===== src/rtl/perf_snapshot_writer.sv =====
// perf_snapshot_writer
//   Counts up to NUM_EVENTS single-cycle event strobes over a programmable
//   sampling interval. At every interval tick the counters are snapshotted
//   and restarted, then one frame (header + one word per counter) is streamed
//   into the performance analyzer storage as a ring of frame slots.
//
// Ports
//   clk            single clock
//   reset          asynchronous, active-high reset
//   enable         counters and interval timer advance while high
//   clear          synchronous clear of all state, aborts a frame in flight
//   interval       sampling period in cycles (clamped to FRAME_WORDS+1 minimum)
//   event_in       one-cycle event strobes, bit i feeds counter i
//   write          one-cycle write strobe to the analyzer
//   write_address  analyzer word address (drives the analyzer read_address)
//   write_data     frame word
//   busy           frame write in progress
//   frame_count    frames fully written since reset or clear (wraps)
//
// Header word layout (low 32 bits of write_data):
//   [31:24] frame_count[15:8], or overflow mask[15:8] when NUM_EVENTS > 8
//   [23:16] frame_count[7:0]
//   [15:8]  overflow mask[7:0], zero above NUM_EVENTS
//   [7:0]   8'hA5 marker
module perf_snapshot_writer #(
   parameter int NUM_EVENTS = 8,
   parameter int ADDR_WIDTH = 9,
   parameter int DATA_WIDTH = 32
) (
   input  logic                  clk,
   input  logic                  reset,
   input  logic                  enable,
   input  logic                  clear,
   input  logic [31:0]           interval,
   input  logic [NUM_EVENTS-1:0] event_in,
   output logic                  write,
   output logic [ADDR_WIDTH-1:0] write_address,
   output logic [DATA_WIDTH-1:0] write_data,
   output logic                  busy,
   output logic [15:0]           frame_count
);

   localparam int          FRAME_WORDS  = NUM_EVENTS + 1;
   localparam logic [31:0] MIN_INTERVAL = 32'(FRAME_WORDS + 1);
   localparam int          KW           = 5;

   localparam logic [0:0] ST_IDLE  = 1'b0;
   localparam logic [0:0] ST_WRITE = 1'b1;

   logic [31:0]           interval_eff;
   logic [31:0]           timer;
   logic                  tick;

   logic [DATA_WIDTH-1:0] cnt  [NUM_EVENTS];
   logic [DATA_WIDTH-1:0] snap [NUM_EVENTS];
   logic [NUM_EVENTS-1:0] ovf;

   logic [0:0]            state;
   logic [KW-1:0]         k;
   logic [ADDR_WIDTH-1:0] base;
   logic [ADDR_WIDTH-1:0] next_base;

   logic [15:0]           mask16;
   logic [7:0]            hdr_top;
   logic [31:0]           hdr32;
   logic [DATA_WIDTH-1:0] header;
   logic [DATA_WIDTH-1:0] snap_word;

   // ------------------------------------------------------------------
   // Interval timer
   // ------------------------------------------------------------------
   always_comb begin
      interval_eff = (interval > MIN_INTERVAL) ? interval : MIN_INTERVAL;
   end

   assign tick = enable && (timer == (interval_eff - 32'd1));

   always_ff @(posedge clk or posedge reset) begin
      if (reset) begin
         timer <= '0;
      end else if (clear) begin
         timer <= '0;
      end else if (enable) begin
         timer <= tick ? '0 : timer + 32'd1;
      end
   end

   // ------------------------------------------------------------------
   // Event counters, overflow flags and snapshots
   // ------------------------------------------------------------------
   always_ff @(posedge clk or posedge reset) begin
      if (reset) begin
         for (int unsigned i = 0; i < NUM_EVENTS; i++) begin
            cnt[i]  <= '0;
            snap[i] <= '0;
         end
         ovf <= '0;
      end else if (clear) begin
         for (int unsigned i = 0; i < NUM_EVENTS; i++) begin
            cnt[i]  <= '0;
            snap[i] <= '0;
         end
         ovf <= '0;
      end else if (tick) begin
         // An event in the tick cycle already belongs to the new period.
         for (int unsigned i = 0; i < NUM_EVENTS; i++) begin
            snap[i] <= cnt[i];
            cnt[i]  <= DATA_WIDTH'(event_in[i]);
         end
         ovf <= '0;
      end else if (enable) begin
         for (int unsigned i = 0; i < NUM_EVENTS; i++) begin
            if (event_in[i]) begin
               if (&cnt[i]) begin
                  ovf[i] <= 1'b1;
               end else begin
                  cnt[i] <= cnt[i] + DATA_WIDTH'(1);
               end
            end
         end
      end
   end

   // ------------------------------------------------------------------
   // Frame word generation
   // ------------------------------------------------------------------
   // The header is registered in the tick cycle itself, so it is built from
   // the live overflow flags, which still hold the closing period's value.
   always_comb begin
      mask16 = '0;
      for (int unsigned i = 0; i < NUM_EVENTS; i++) begin
         mask16[i] = ovf[i];
      end
      hdr_top = (NUM_EVENTS > 8) ? mask16[15:8] : frame_count[15:8];
      hdr32   = {hdr_top, frame_count[7:0], mask16[7:0], 8'hA5};
      header  = DATA_WIDTH'(hdr32);
   end

   // Word k (1..NUM_EVENTS) carries snapshot k-1.
   always_comb begin
      snap_word = '0;
      for (int unsigned i = 0; i < NUM_EVENTS; i++) begin
         if (32'(k) == (i + 32'd1)) begin
            snap_word = snap[i];
         end
      end
   end

   // Advance to the next slot unless the following frame would not fit.
   always_comb begin
      if ((32'(base) + 32'(2 * FRAME_WORDS)) > (32'd1 << ADDR_WIDTH)) begin
         next_base = '0;
      end else begin
         next_base = base + ADDR_WIDTH'(FRAME_WORDS);
      end
   end

   // ------------------------------------------------------------------
   // Write FSM and registered outputs
   // ------------------------------------------------------------------
   always_ff @(posedge clk or posedge reset) begin
      if (reset) begin
         state         <= ST_IDLE;
         k             <= '0;
         base          <= '0;
         write         <= 1'b0;
         write_address <= '0;
         write_data    <= '0;
         busy          <= 1'b0;
         frame_count   <= '0;
      end else if (clear) begin
         state         <= ST_IDLE;
         k             <= '0;
         base          <= '0;
         write         <= 1'b0;
         write_address <= '0;
         write_data    <= '0;
         busy          <= 1'b0;
         frame_count   <= '0;
      end else begin
         case (state)
            ST_IDLE: begin
               write <= 1'b0;
               busy  <= 1'b0;
               if (tick) begin
                  // Header goes out in the cycle right after the tick.
                  state         <= ST_WRITE;
                  k             <= KW'(1);
                  write         <= 1'b1;
                  busy          <= 1'b1;
                  write_address <= base;
                  write_data    <= header;
               end
            end
            ST_WRITE: begin
               if (k == KW'(FRAME_WORDS)) begin
                  state       <= ST_IDLE;
                  k           <= '0;
                  write       <= 1'b0;
                  busy        <= 1'b0;
                  base        <= next_base;
                  frame_count <= frame_count + 16'd1;
               end else begin
                  write         <= 1'b1;
                  busy          <= 1'b1;
                  write_address <= base + ADDR_WIDTH'(k);
                  write_data    <= snap_word;
                  k             <= k + KW'(1);
               end
            end
            default: begin
               state <= ST_IDLE;
               write <= 1'b0;
               busy  <= 1'b0;
            end
         endcase
      end
   end

endmodule


===== config.mk =====
export PLATFORM = asap7
export DESIGN_NAME = perf_snapshot_writer
export DESIGN_NICKNAME = d
export VERILOG_FILES = /design/src/rtl/perf_snapshot_writer.sv
export SDC_FILE = /design/constraint.sdc
export NUM_CORES = 2
export LEC_CHECK = 0
export BUFFER_PORTS_ARGS = -buffer_cell BUFx2_ASAP7_75t_R
export CAP_MARGIN = 40
export CORE_ASPECT_RATIO = 0.5
export CORE_MARGIN = 1.2
export CORE_UTILIZATION = 40
export CORNER = BC
export CTS_CLUSTER_DIAMETER = 50
export CTS_CLUSTER_SIZE = 30
export DETAILED_ROUTE_END_ITERATION = 16
export PLACE_DENSITY_LB_ADDON = 0.12
export SYNTH_ARGS = -nofsm -noshare
export SYNTH_HDL_FRONTEND = slang
export SYNTH_SLANG_ARGS = --single-unit

===== constraint.sdc =====
# times in ps, capacitances in fF
create_clock -name clk -period 3310 [get_ports clk]
set_input_delay 496.5 -clock clk [delete_from_list [all_inputs] [get_ports clk]]
set_output_delay 496.5 -clock clk [all_outputs]
set_load 2 [all_outputs]

===== asap7_excerpts/config.mk =====
# From asap7/config.mk (excerpt)
# The design's config.mk overrides what is set with ?=.
export DONT_USE_CELLS          = *x1p*_ASAP7* *xp*_ASAP7*
export DONT_USE_CELLS          += SDF* ICG*
export IO_PLACER_H             ?= M4
export IO_PLACER_V             ?= M5
export PLACE_DENSITY ?= 0.60
export MIN_ROUTING_LAYER       ?= M2
export MIN_CLK_ROUTING_LAYER   ?= M4
export MAX_ROUTING_LAYER       ?= M7

===== asap7_excerpts/tech.lef =====
# From asap7/lef/asap7_tech_1x_201209.lef (excerpt)
LAYER M1
  TYPE ROUTING ;
  DIRECTION VERTICAL ;
  PITCH 0.036 ;
  WIDTH 0.018 ;
END M1
LAYER M2
  TYPE ROUTING ;
  DIRECTION HORIZONTAL ;
  WIDTH 0.018 ;
  PITCH 0.045 0.036 ;
END M2
LAYER M3
  TYPE ROUTING ;
  DIRECTION VERTICAL ;
  PITCH 0.036 ;
  WIDTH 0.018 ;
END M3
LAYER M4
  TYPE ROUTING ;
  DIRECTION HORIZONTAL ;
  PITCH 0.048 ;
  WIDTH 0.024 ;
END M4
LAYER M5
  TYPE ROUTING ;
  DIRECTION VERTICAL ;
  PITCH 0.048 ;
  WIDTH 0.024 ;
END M5
LAYER M6
  TYPE ROUTING ;
  DIRECTION HORIZONTAL ;
  PITCH 0.064 ;
  WIDTH 0.032 ;
END M6
LAYER M7
  TYPE ROUTING ;
  DIRECTION VERTICAL ;
  PITCH 0.064 ;
  WIDTH 0.032 ;
  TYPE ROUTING ;
  DIRECTION VERTICAL ;
END M7
# From asap7/lef/asap7sc7p5t_28_R_1x_220121a.lef (excerpt)
SITE asap7sc7p5t
  CLASS CORE ;
  SIZE 0.054 BY 0.270 ;
END asap7sc7p5t

===== asap7_excerpts/setRC.tcl =====
# From asap7/setRC.tcl (excerpt)
# kohm/um and fF/um, for estimates until the routed wires are extracted.
set_layer_rc -layer M2 -resistance 4.62311E-02 -capacitance 1.84542E-01
set_layer_rc -layer M3 -resistance 3.63251E-02 -capacitance 1.53955E-01
set_layer_rc -layer M4 -resistance 2.03083E-02 -capacitance 1.89434E-01
set_layer_rc -layer M5 -resistance 1.93005E-02 -capacitance 1.71593E-01
set_layer_rc -layer M6 -resistance 1.18619E-02 -capacitance 1.76146E-01
set_layer_rc -layer M7 -resistance 1.25311E-02 -capacitance 1.47030E-01
set_wire_rc -signal -resistance 3.23151E-02 -capacitance 1.73323E-01
set_wire_rc -clock -resistance 5.13971E-02 -capacitance 1.44549E-01

===== asap7_excerpts/cells.lib =====
/* An excerpt, not the whole library; the values are those that the flow read. It holds, for a
   selection of cell families, the type with the most instances after synthesis. It also covers part
   of the worst setup path after layout. Delay tables are given for some arcs of that path. The
   other tables are samples, cut to their first index points. All files have the units and
   conditions of the first. Other cells, attributes and tables are omitted. */
/* asap7/lib/NLDM/asap7sc7p5t_INVBUF_RVT_FF_nldm_220122.lib.gz */
library (asap7sc7p5t_INVBUF_RVT_FF_nldm_211120) {
  delay_model : table_lookup;
  capacitive_load_unit (1,ff);
  leakage_power_unit : "1pW";
  time_unit : "1ps";
  voltage_unit : "1V";
  nom_temperature : 0;
  nom_voltage : 0.77;
  operating_conditions (PVT_0P77V_0C) {
    process : 1;
    temperature : 0;
    voltage : 0.77;
  }
  lu_table_template (delay_template_7x7_x1) {
    variable_1 : input_net_transition;
    variable_2 : total_output_net_capacitance;
  }
  cell (BUFx2_ASAP7_75t_R) {
    area : 0.0729;
    pin (Y) {
      direction : output;
      function : "A";
      timing () {
        related_pin : "A";
        timing_sense : positive_unate;
        timing_type : combinational;
        cell_fall (delay_template_7x7_x1) {
          index_1 ("5, 10, 20, 40, 80, 160, 320");
          index_2 ("1.44, 2.88, 5.76, 11.52, 23.04, 46.08, 92.16");
          values ( \
            "13.3951, 15.6055, 19.421, 26.363, 39.8217, 66.6058, 120.096", \
            "15.033, 17.2451, 21.0313, 27.9712, 41.4448, 68.2199, 121.71", \
            "18.1586, 20.3794, 24.1683, 31.066, 44.5322, 71.325, 124.821", \
            "22.9131, 25.2633, 29.1814, 36.1697, 49.6531, 76.4239, 129.922", \
            "29.5341, 32.0679, 36.0939, 43.2757, 56.7233, 83.4518, 136.725", \
            "38.7051, 41.5085, 45.8997, 53.2235, 66.7106, 93.3994, 146.873", \
            "51.8613, 55.0698, 59.9474, 67.7138, 81.4166, 108.192, 161.789" \
          );
        }
      }
    }
    pin (A) {
      direction : input;
      capacitance : 0.577042;
    }
  }
  cell (INVx1_ASAP7_75t_R) {
    area : 0.04374;
    leakage_power () {
      value : 32.6162;
    }
    pin (Y) {
      direction : output;
      function : "!A";
    }
    pin (A) {
      direction : input;
      capacitance : 0.683716;
    }
  }
}
/* asap7/lib/NLDM/asap7sc7p5t_SIMPLE_RVT_FF_nldm_211120.lib.gz */
library (asap7sc7p5t_SIMPLE_RVT_FF_nldm_250407) {
  lu_table_template (delay_template_7x7) {
    variable_1 : input_net_transition;
    variable_2 : total_output_net_capacitance;
  }
  power_lut_template (power_template_7x7) {
    variable_1 : input_transition_time;
    variable_2 : total_output_net_capacitance;
  }
  cell (NAND2x1_ASAP7_75t_R) {
    area : 0.08748;
    cell_leakage_power : 73.0228;
    leakage_power () {
      value : 73.0228;
    }
    pin (Y) {
      direction : output;
      function : "(!A) + (!B)";
      internal_power () {
        related_pin : "B";
        rise_power (power_template_7x7) {
          index_1 ("5, 10, 20");
          index_2 ("0.72, 1.44, 2.88");
          values ( \
            "0.258992, 0.283162, 0.305277", \
            "0.236216, 0.257186, 0.281577", \
            "0.228164, 0.240709, 0.257539" \
          );
        }
      }
    }
    pin (A) {
      direction : input;
      capacitance : 1.07898;
    }
    pin (B) {
      direction : input;
      capacitance : 1.08055;
    }
  }
  cell (OR5x1_ASAP7_75t_R) {
    area : 0.11664;
    pin (Y) {
      direction : output;
      function : "(A) + (B) + (C) + (D) + (E)";
      timing () {
        related_pin : "A";
        timing_sense : positive_unate;
        timing_type : combinational;
        cell_fall (delay_template_7x7) {
          index_1 ("5, 10, 20, 40, 80, 160, 320");
          index_2 ("0.72, 1.44, 2.88, 5.76, 11.52, 23.04, 46.08");
          values ( \
            "24.8194, 27.9999, 33.1568, 41.6579, 56.3827, 83.6684, 137.092", \
            "25.8202, 29.002, 34.1527, 42.6577, 57.3906, 84.6676, 138.089", \
            "28.3299, 31.511, 36.6507, 45.1517, 59.8698, 87.1713, 140.596", \
            "33.325, 36.5633, 41.723, 50.2192, 64.9971, 92.2677, 145.692", \
            "40.8286, 43.9722, 49.1674, 57.8134, 72.8704, 100.342, 153.745", \
            "52.126, 55.4229, 60.6812, 69.2225, 84.1494, 111.89, 165.642", \
            "69.5679, 73.1669, 78.7508, 87.554, 102.501, 129.991, 183.79" \
          );
        }
      }
    }
    pin (A) {
      direction : input;
      capacitance : 0.56734;
    }
    pin (B) {
      direction : input;
      capacitance : 0.522478;
    }
    pin (C) {
      direction : input;
      capacitance : 0.520474;
    }
    pin (D) {
      direction : input;
      capacitance : 0.52088;
    }
    pin (E) {
      direction : input;
      capacitance : 0.561649;
    }
  }
}
/* asap7/lib/NLDM/asap7sc7p5t_SEQ_RVT_FF_nldm_220123.lib */
library (asap7sc7p5t_SEQ_RVT_FF_nldm_220123) {
  power_lut_template (passive_power_template_7x1) {
    variable_1 : input_transition_time;
  }
  cell (DFFASRHQNx1_ASAP7_75t_R) {
    area : 0.37908;
    leakage_power () {
      value : 190.671;
    }
    pin (QN) {
      direction : output;
      function : "IQN";
    }
    pin (CLK) {
      direction : input;
      capacitance : 0.503152;
      internal_power () {
        when : "(!D * !RESETN * !SETN * !QN)";
        rise_power (passive_power_template_7x1) {
          index_1 ("5, 10");
          values ( \
            "0.3345, 0.32966" \
          );
        }
      }
    }
    pin (D) {
      direction : input;
      capacitance : 0.623429;
    }
    pin (RESETN) {
      direction : input;
      capacitance : 0.802909;
    }
    pin (SETN) {
      direction : input;
      capacitance : 1.16446;
    }
    ff (IQN,IQNN) {
      clear : "!SETN";
      clocked_on : "CLK";
      next_state : "!D";
      preset : "!RESETN";
    }
  }
}

# Word-level counts from Yosys, hierarchy flattened
# Index checks and enable logic that the tools add are counted.
[totals]
wordCells = 192
inputBits = 44
ff_bits = 624
[op_classes]
reduce_logical = 48
add_sub_neg = 15
n_bitwise = 1
n_mux = 75
eq_ne = 20
magnitude_cmp = 2
[op_table]
columns = ["op", "count"]
rows = [
  ["$mux W256", 5],
  ["$mux W32", 31],
  ["$add A32 B1 Y32 const B", 9],
  ["$reduce_and A32 Y1", 8],
  ["$pmux W32 S2", 1],
  ["$mux W9", 7],
  ["$reduce_bool A3 Y1", 17],
  ["$mux W16", 3],
  ["$reduce_and A3 Y1", 16],
  ["$eq A32 B32 Y1", 1],
  ["$gt A32 B4 Y1 const B", 1],
  ["$sub A32 B1 Y32 const B", 1],
  ["$ne A3 B3 Y1 const B", 10],
  ["$mux W8", 3],
  ["$eq A5 B3 Y1 const B", 4],
  ["$mux W1", 19],
  ["$pmux W9 S2", 1],
  ["$add A16 B1 Y16 const B", 1],
  ["$mux W5", 3],
  ["$add A9 B5 Y10 const B", 1],
  ["$eq A5 B2 Y1 const B", 2],
  ["$eq A5 B4 Y1 const B", 2],
  ["$gt A10 B10 Y1 const B", 1],
  ["$pmux W5 S2", 1],
  ["9 further kinds", 13],
]

# Logic depth before layout (Yosys ltp)
[depth]
ltp_word = 12
depth_mapped = 15
ltp_nobuf = 9

# Worst setup path before layout
# OpenSTA, ideal clock, no wires.
[synth_path]
kind = "input-to-reg"
start = "input interval[26]"
end = "register snap[10] (netlist bit)"
path_slack_ps = 2479.7
path_buffers = 5
path_stages = 14
arrival_ps = 815.5
path_cell_list = "BUFx3 OR4x1 AOI211x1 BUFx3 AO211x2 XOR2x2 OR5x1 OR5x1 OR5x1 BUFx6f BUFx6f BUFx4f NAND2x1 OA211x2"
[synth_via]
elab_chain_len = 6
[synth_lines]
columns = ["item", "line", "text"]
rows = [
  ["from (decl)", "34", "input logic [31:0] interval,"],
  ["$gt A32 B4 Y1", "73", "interval_eff = (interval > MIN_INTERVAL) ? interval : MIN_INTERVAL;"],
  ["$mux W32 (*)", "73", ""],
  ["$sub A32 B1 Y32 (*)", "76", "assign tick = enable && (timer == (interval_eff - 32'd1));"],
  ["$eq A32 B32 Y1 (*)", "76", ""],
  ["$logic_and A1 B1 Y1 (*)", "76", ""],
  ["$reduce_bool A2 Y1 (no source line) (*)", "n/a", ""],
  ["to (signal, indexed assignment)", "107", "snap[i] <= cnt[i];"],
  ["to (decl)", "55", "logic [DATA_WIDTH-1:0] snap [NUM_EVENTS];"],
]
# Every way passes the cells marked *; elsewhere a longest branch is shown, timed or not.
# A chain may end at the register's enable or synchronous reset.

# Final worst setup path
[layout_path]
start = "input interval[22]"
end = "register write_data[14]"
[layout_via]
elab_chain_len = 7
[layout_lines]
columns = ["item", "line", "text"]
rows = [
  ["$gt A32 B4 Y1", "73", ""],
  ["$mux W32 (*)", "73", ""],
  ["$sub A32 B1 Y32 (*)", "76", ""],
  ["$eq A32 B32 Y1 (*)", "76", ""],
  ["$logic_and A1 B1 Y1 (*)", "76", ""],
  ["$ne A3 B3 Y1 (no source line) (*)", "n/a", ""],
  ["$reduce_and A2 Y1 (no source line) (*)", "n/a", ""],
  ["to (signal assigned)", "192", "write_data <= header;"],
  ["to (signal assigned)", "207", "write_data <= snap_word;"],
  ["to (decl)", "38", "output logic [DATA_WIDTH-1:0] write_data,"],
]
# Marks and branches as above.

# Use of the excerpt's cells after synthesis
[synth_cell_usage]
columns = ["lib_cell", "count", "total_area_um2"]
rows = [
  ["DFFASRHQNx1", 624, 236.546],
  ["NAND2x1", 366, 32.018],
  ["INVx1", 346, 15.134],
  ["BUFx2", 151, 11.008],
  ["OR5x1", 59, 6.882],
  ["other types (37)", 1699, 194.701],
  ["total", 3245, 496.289],
]

# Cell delays on the worst setup path of the routed design
# With extracted wires. A load is pins plus wire; the timer also models wire resistance, so a delay can differ from the table's value at that load.
[layout_launch]
kind = "input-to-reg"
port_arrival_ps = 496.5
[layout_path_arcs]
columns = ["lib_cell", "pins", "edge_in_out", "wire_delay_in_ps", "in_slew_ps", "fanout", "load_fF", "cell_delay_ps", "t_out_ps"]
rows = [
  ["BUFx2", "A to Y", "fall to fall", 0.1, 0.2, 7, 5.56, 16.9, 513.5],
  ["OR4x1", "B to Y", "fall to fall", 0.8, 18.3, 8, 8.49, 48.0, 562.3],
  ["AOI211x1", "B to Y", "fall to rise", 1.3, 50.5, 13, 12.72, 64.4, 628.0],
  ["NAND2x1", "B to Y", "rise to fall", 2.6, 121.2, 11, 10.36, 51.1, 681.8],
  ["AND5x1", "B to Y", "fall to fall", 0.5, 77.3, 1, 0.76, 30.8, 713.1],
  ["OR5x1", "C to Y", "fall to fall", 0.1, 7.9, 1, 0.77, 30.5, 743.7],
  ["OR5x1", "A to Y", "fall to fall", 0.1, 11.4, 1, 0.89, 26.9, 770.7],
  ["OR5x2", "E to Y", "fall to fall", 0.1, 12.1, 49, 48.00, 91.1, 861.8],
  ["BUFx6f", "A to Y", "fall to fall", 23.9, 160.5, 78, 74.82, 50.7, 936.4],
  ["BUFx6f", "A to Y", "fall to fall", 53.3, 175.9, 63, 60.68, 53.6, 1043.3],
  ["AND2x4", "B to Y", "fall to fall", 12.1, 74.7, 34, 29.40, 36.5, 1091.9],
  ["AO222x2", "C2 to Y", "fall to fall", 21.8, 79.5, 1, 0.67, 46.9, 1160.7],
]
[layout_capture]
arrival_ps = 1160.7
t_required_ps = 3371.3
path_slack_ps = 2210.6

==> flow_summary.toml <==
[outcome]
status = "completed"

[finish]
drive_above_1_share = 0.234
post-route-util = 0.441
fillers = 6002
antenna_cells = 0
nNetsFinal = 3881
syn2layout_area_growth_pct = 8.53

[drt]
drc_errors = 0
dr_wl_m3_um = 5660
wl_um = 12300
wl_m4_um = 1250
first_pass_iters = 6
vias_per_cell = 8.42
vias = 34200
wire_per_inst_um = 3.03
m2_length_um = 5250
final_antenna_net_count = 0
drt-initial-drc-count = 1067

[timing]
finalSetupViolCount = 0
skew_ps = 12.3
rsz0062_at_grt = "no"
maxSlewHeadroom = 0.365
fmax_ghz = 0.910
worst_slew_pin_slew_ps = 203
finalCritPeriodShare = 0.332
period_minus_slack_ps = 1099
final.setup.tns_ps = 0
slew_viol_final = 0
hold_violations = 0

[clock_tree]
htree_levels = 1
cts_inserted_buffers = 24
cts_tree = "built"
cts_setup_buffers = 0
holdBufCountCts = 0
clk_path_buf_depth = 3
clk_latency_ps = 76
cts.clk_slew.worst_paths_ps = 26
root_buffer = "BUFx16f"
cts_sinks = 624
ctsResizeCount = 0

[logic_synthesis]
yosys_warnings = 1
ys_seq_area_frac = 0.477
synth_cells = 3245
synth_ff_type = "DFFASRHQNx1"
ys_ff_latch = 624
synth_common_cells = "DFFASRHQNx1, NAND2x1, INVx1, AND3x1, OA211x2"
syn_area_per_cell_um2 = 0.153
ys_top_cells_by_area = "DFFASRHQNx1, NAND2x1, OA211x2"
yosysTopAreaCellShare = 0.477
synth_top_area_cell = "DFFASRHQNx1"
yosysMostFrequentCell = "DFFASRHQNx1"
synth_cell_types = 42
ys_async_sr_fraction = 1.00
syn-cell-area_um2 = 496

[setup_path]
critPathLaunch = "interval[22]"
worstReg2RegStart = "timer[7]"
critPathArrivalTime_ps = 1161
cp-end-kind = "register"
worstSetupPathType = "input pin to register"
startpoint_type = "input pin"
endpoint = "write_data[14]"
critPathMaxFanout = 78
required_ps = 3371
r2r-end = "write_data[14]"
r2r_cells = 11
rrSetupSlack_ps = 2703

[global_routing]
grt_remaining_overflow = 0
grt_max_degree = 127
first_global_vias = 28700
grt_pass1_wl_um = 18000
grt_util_all_layers = 0.101

[floorplanning]
rows = 91
die_h_um = 27.3
die_x_um = 52.2
fp.coreArea_um2 = 1220
dieArea_um2 = 1430
initial_core_util = 0.406
num_io_pins = 103

[hold_path]
hold_path.class = "register to register"
min-delay-start = "ovf[1]"

[flow_run]
cap_viol_max_count = 0

[placed_design]
io_buffers = 102
routabilityCongestion = 0.580
hpwl_um = 8520

[power]
p_leak_uw = 0.256
vdd_drop_max_uv = 529
p_per_area_nw_per_um2 = 702
kinds of logic (layout without fill, tap and decap cells):
| family | Yosys count | in the layout | share of synthesized area |
|---|---|---|---|
| buffers and inverters | 556 | 521 | 0.0667 |
| adders and majority gates | 4 | 4 | 0.00165 |
| DFF | 624 | 624 | 0.477 |
| xor gates and xnor gates | 178 | 178 | 0.0575 |
| other | 1 | 624 | 0.0000881 |
| and+or+nand+nor | 1234 | 1234 | 0.230 |
| AOI/OAI and AO/OA | 648 | 648 | 0.167 |
through the flow:
stage,hold slack [ps],setup slack (ps),total power [uW],cell area [um2],std cells
CTS,42.2,2279,381,538,4058
global route,43.5,2170,389,539,4061
global placement,41.6,2203,192,523,4020
detailed placement,42.0,2202,194,527,4032
finish,41.9,2211,378,539,4061
floorplan,40.3,1610,188,524,3868
sequential cells by signal (all words and copies together) (netlist names):
| signal | flops |
|---|---|
| base | 9 |
| cnt | 256 |
| frame_count | 16 |
| k | 5 |
| ovf | 8 |
| snap | 256 |
| state | 1 |
| timer | 32 |
| write_address | 9 |
| write_data | 32 |
layout by cell type (no fill, tap or decap), types with 20 or more instances in the layout:
cell type,Yosys,layout
AND5x1,20,20
XNOR2x2,146,146
XOR2x2,32,32
OR4x1,101,101
OAI21x1,83,83
OA211x2,267,267
BUFx2,151,102
OA22x2,41,41
AO21x1,29,29
BUFx24,0,21
OR5x1,59,58
NAND2x1,366,366
AO222x2,31,31
DFFASRHQNx1,624,624
BUFx3,24,21
AND3x1,271,271
OA21x2,43,43
OR3x1,158,158
OAI22x1,77,77
NOR2x1,90,90
AND2x2,43,43
OR2x2,81,81
INVx1,346,344
TIEHIx1,1,624
how the worst min path moves through the flow:
stage	endpoint	slack, ps	depth (start not counted)
2_1_floorplan	cnt[127]	40	1
3_3_place_gp	ovf[1]	42	1
3_5_place_dp	ovf[1]	42	1
4_1_cts	ovf[1]	42	1
5_1_grt	ovf[1]	43	1
6_report	ovf[1]	42	1
metal layers:
layer,global-route usage,share of wire
M2,0.271,0.43
M3,0.191,0.46
M4,0.0247,0.10
M5,0.00663,0.0098
M6,0,0
M7,0,0
power breakdown:
part	switching [uW]	total, uW	internal, uW	leakage, uW
clock network	94.0	188	94.3	0.0109
registers	1.75	156	154	0.0620
logic	24.3	34.0	9.53	0.183
worst max-delay path: stages:
cell,delay (ps)
BUFx2,17
OR4x1,48
AOI211x1,64
NAND2x1,51
AND5x1,31
OR5x1,30
OR5x1,27
OR5x2,91
BUFx6f,51
BUFx6f,54
AND2x4,37
AO222x2,47
layout make-up:
class	instances	area (um2)	share of cell area
Timing Repair Buffer	149	15.7	0.0291
Inverter	346	15.2	0.0282
Tap cell	228	6.65	0.0123
Multi-Input combinational cell	2064	227	0.421
Tie cell	624	27.3	0.0507
Clock buffer	24	10.1	0.0188
Clock inverter	2	0.481	0.000893
Sequential cell	624	237	0.439
No activity file was read; power rests on OpenSTA's default activity.
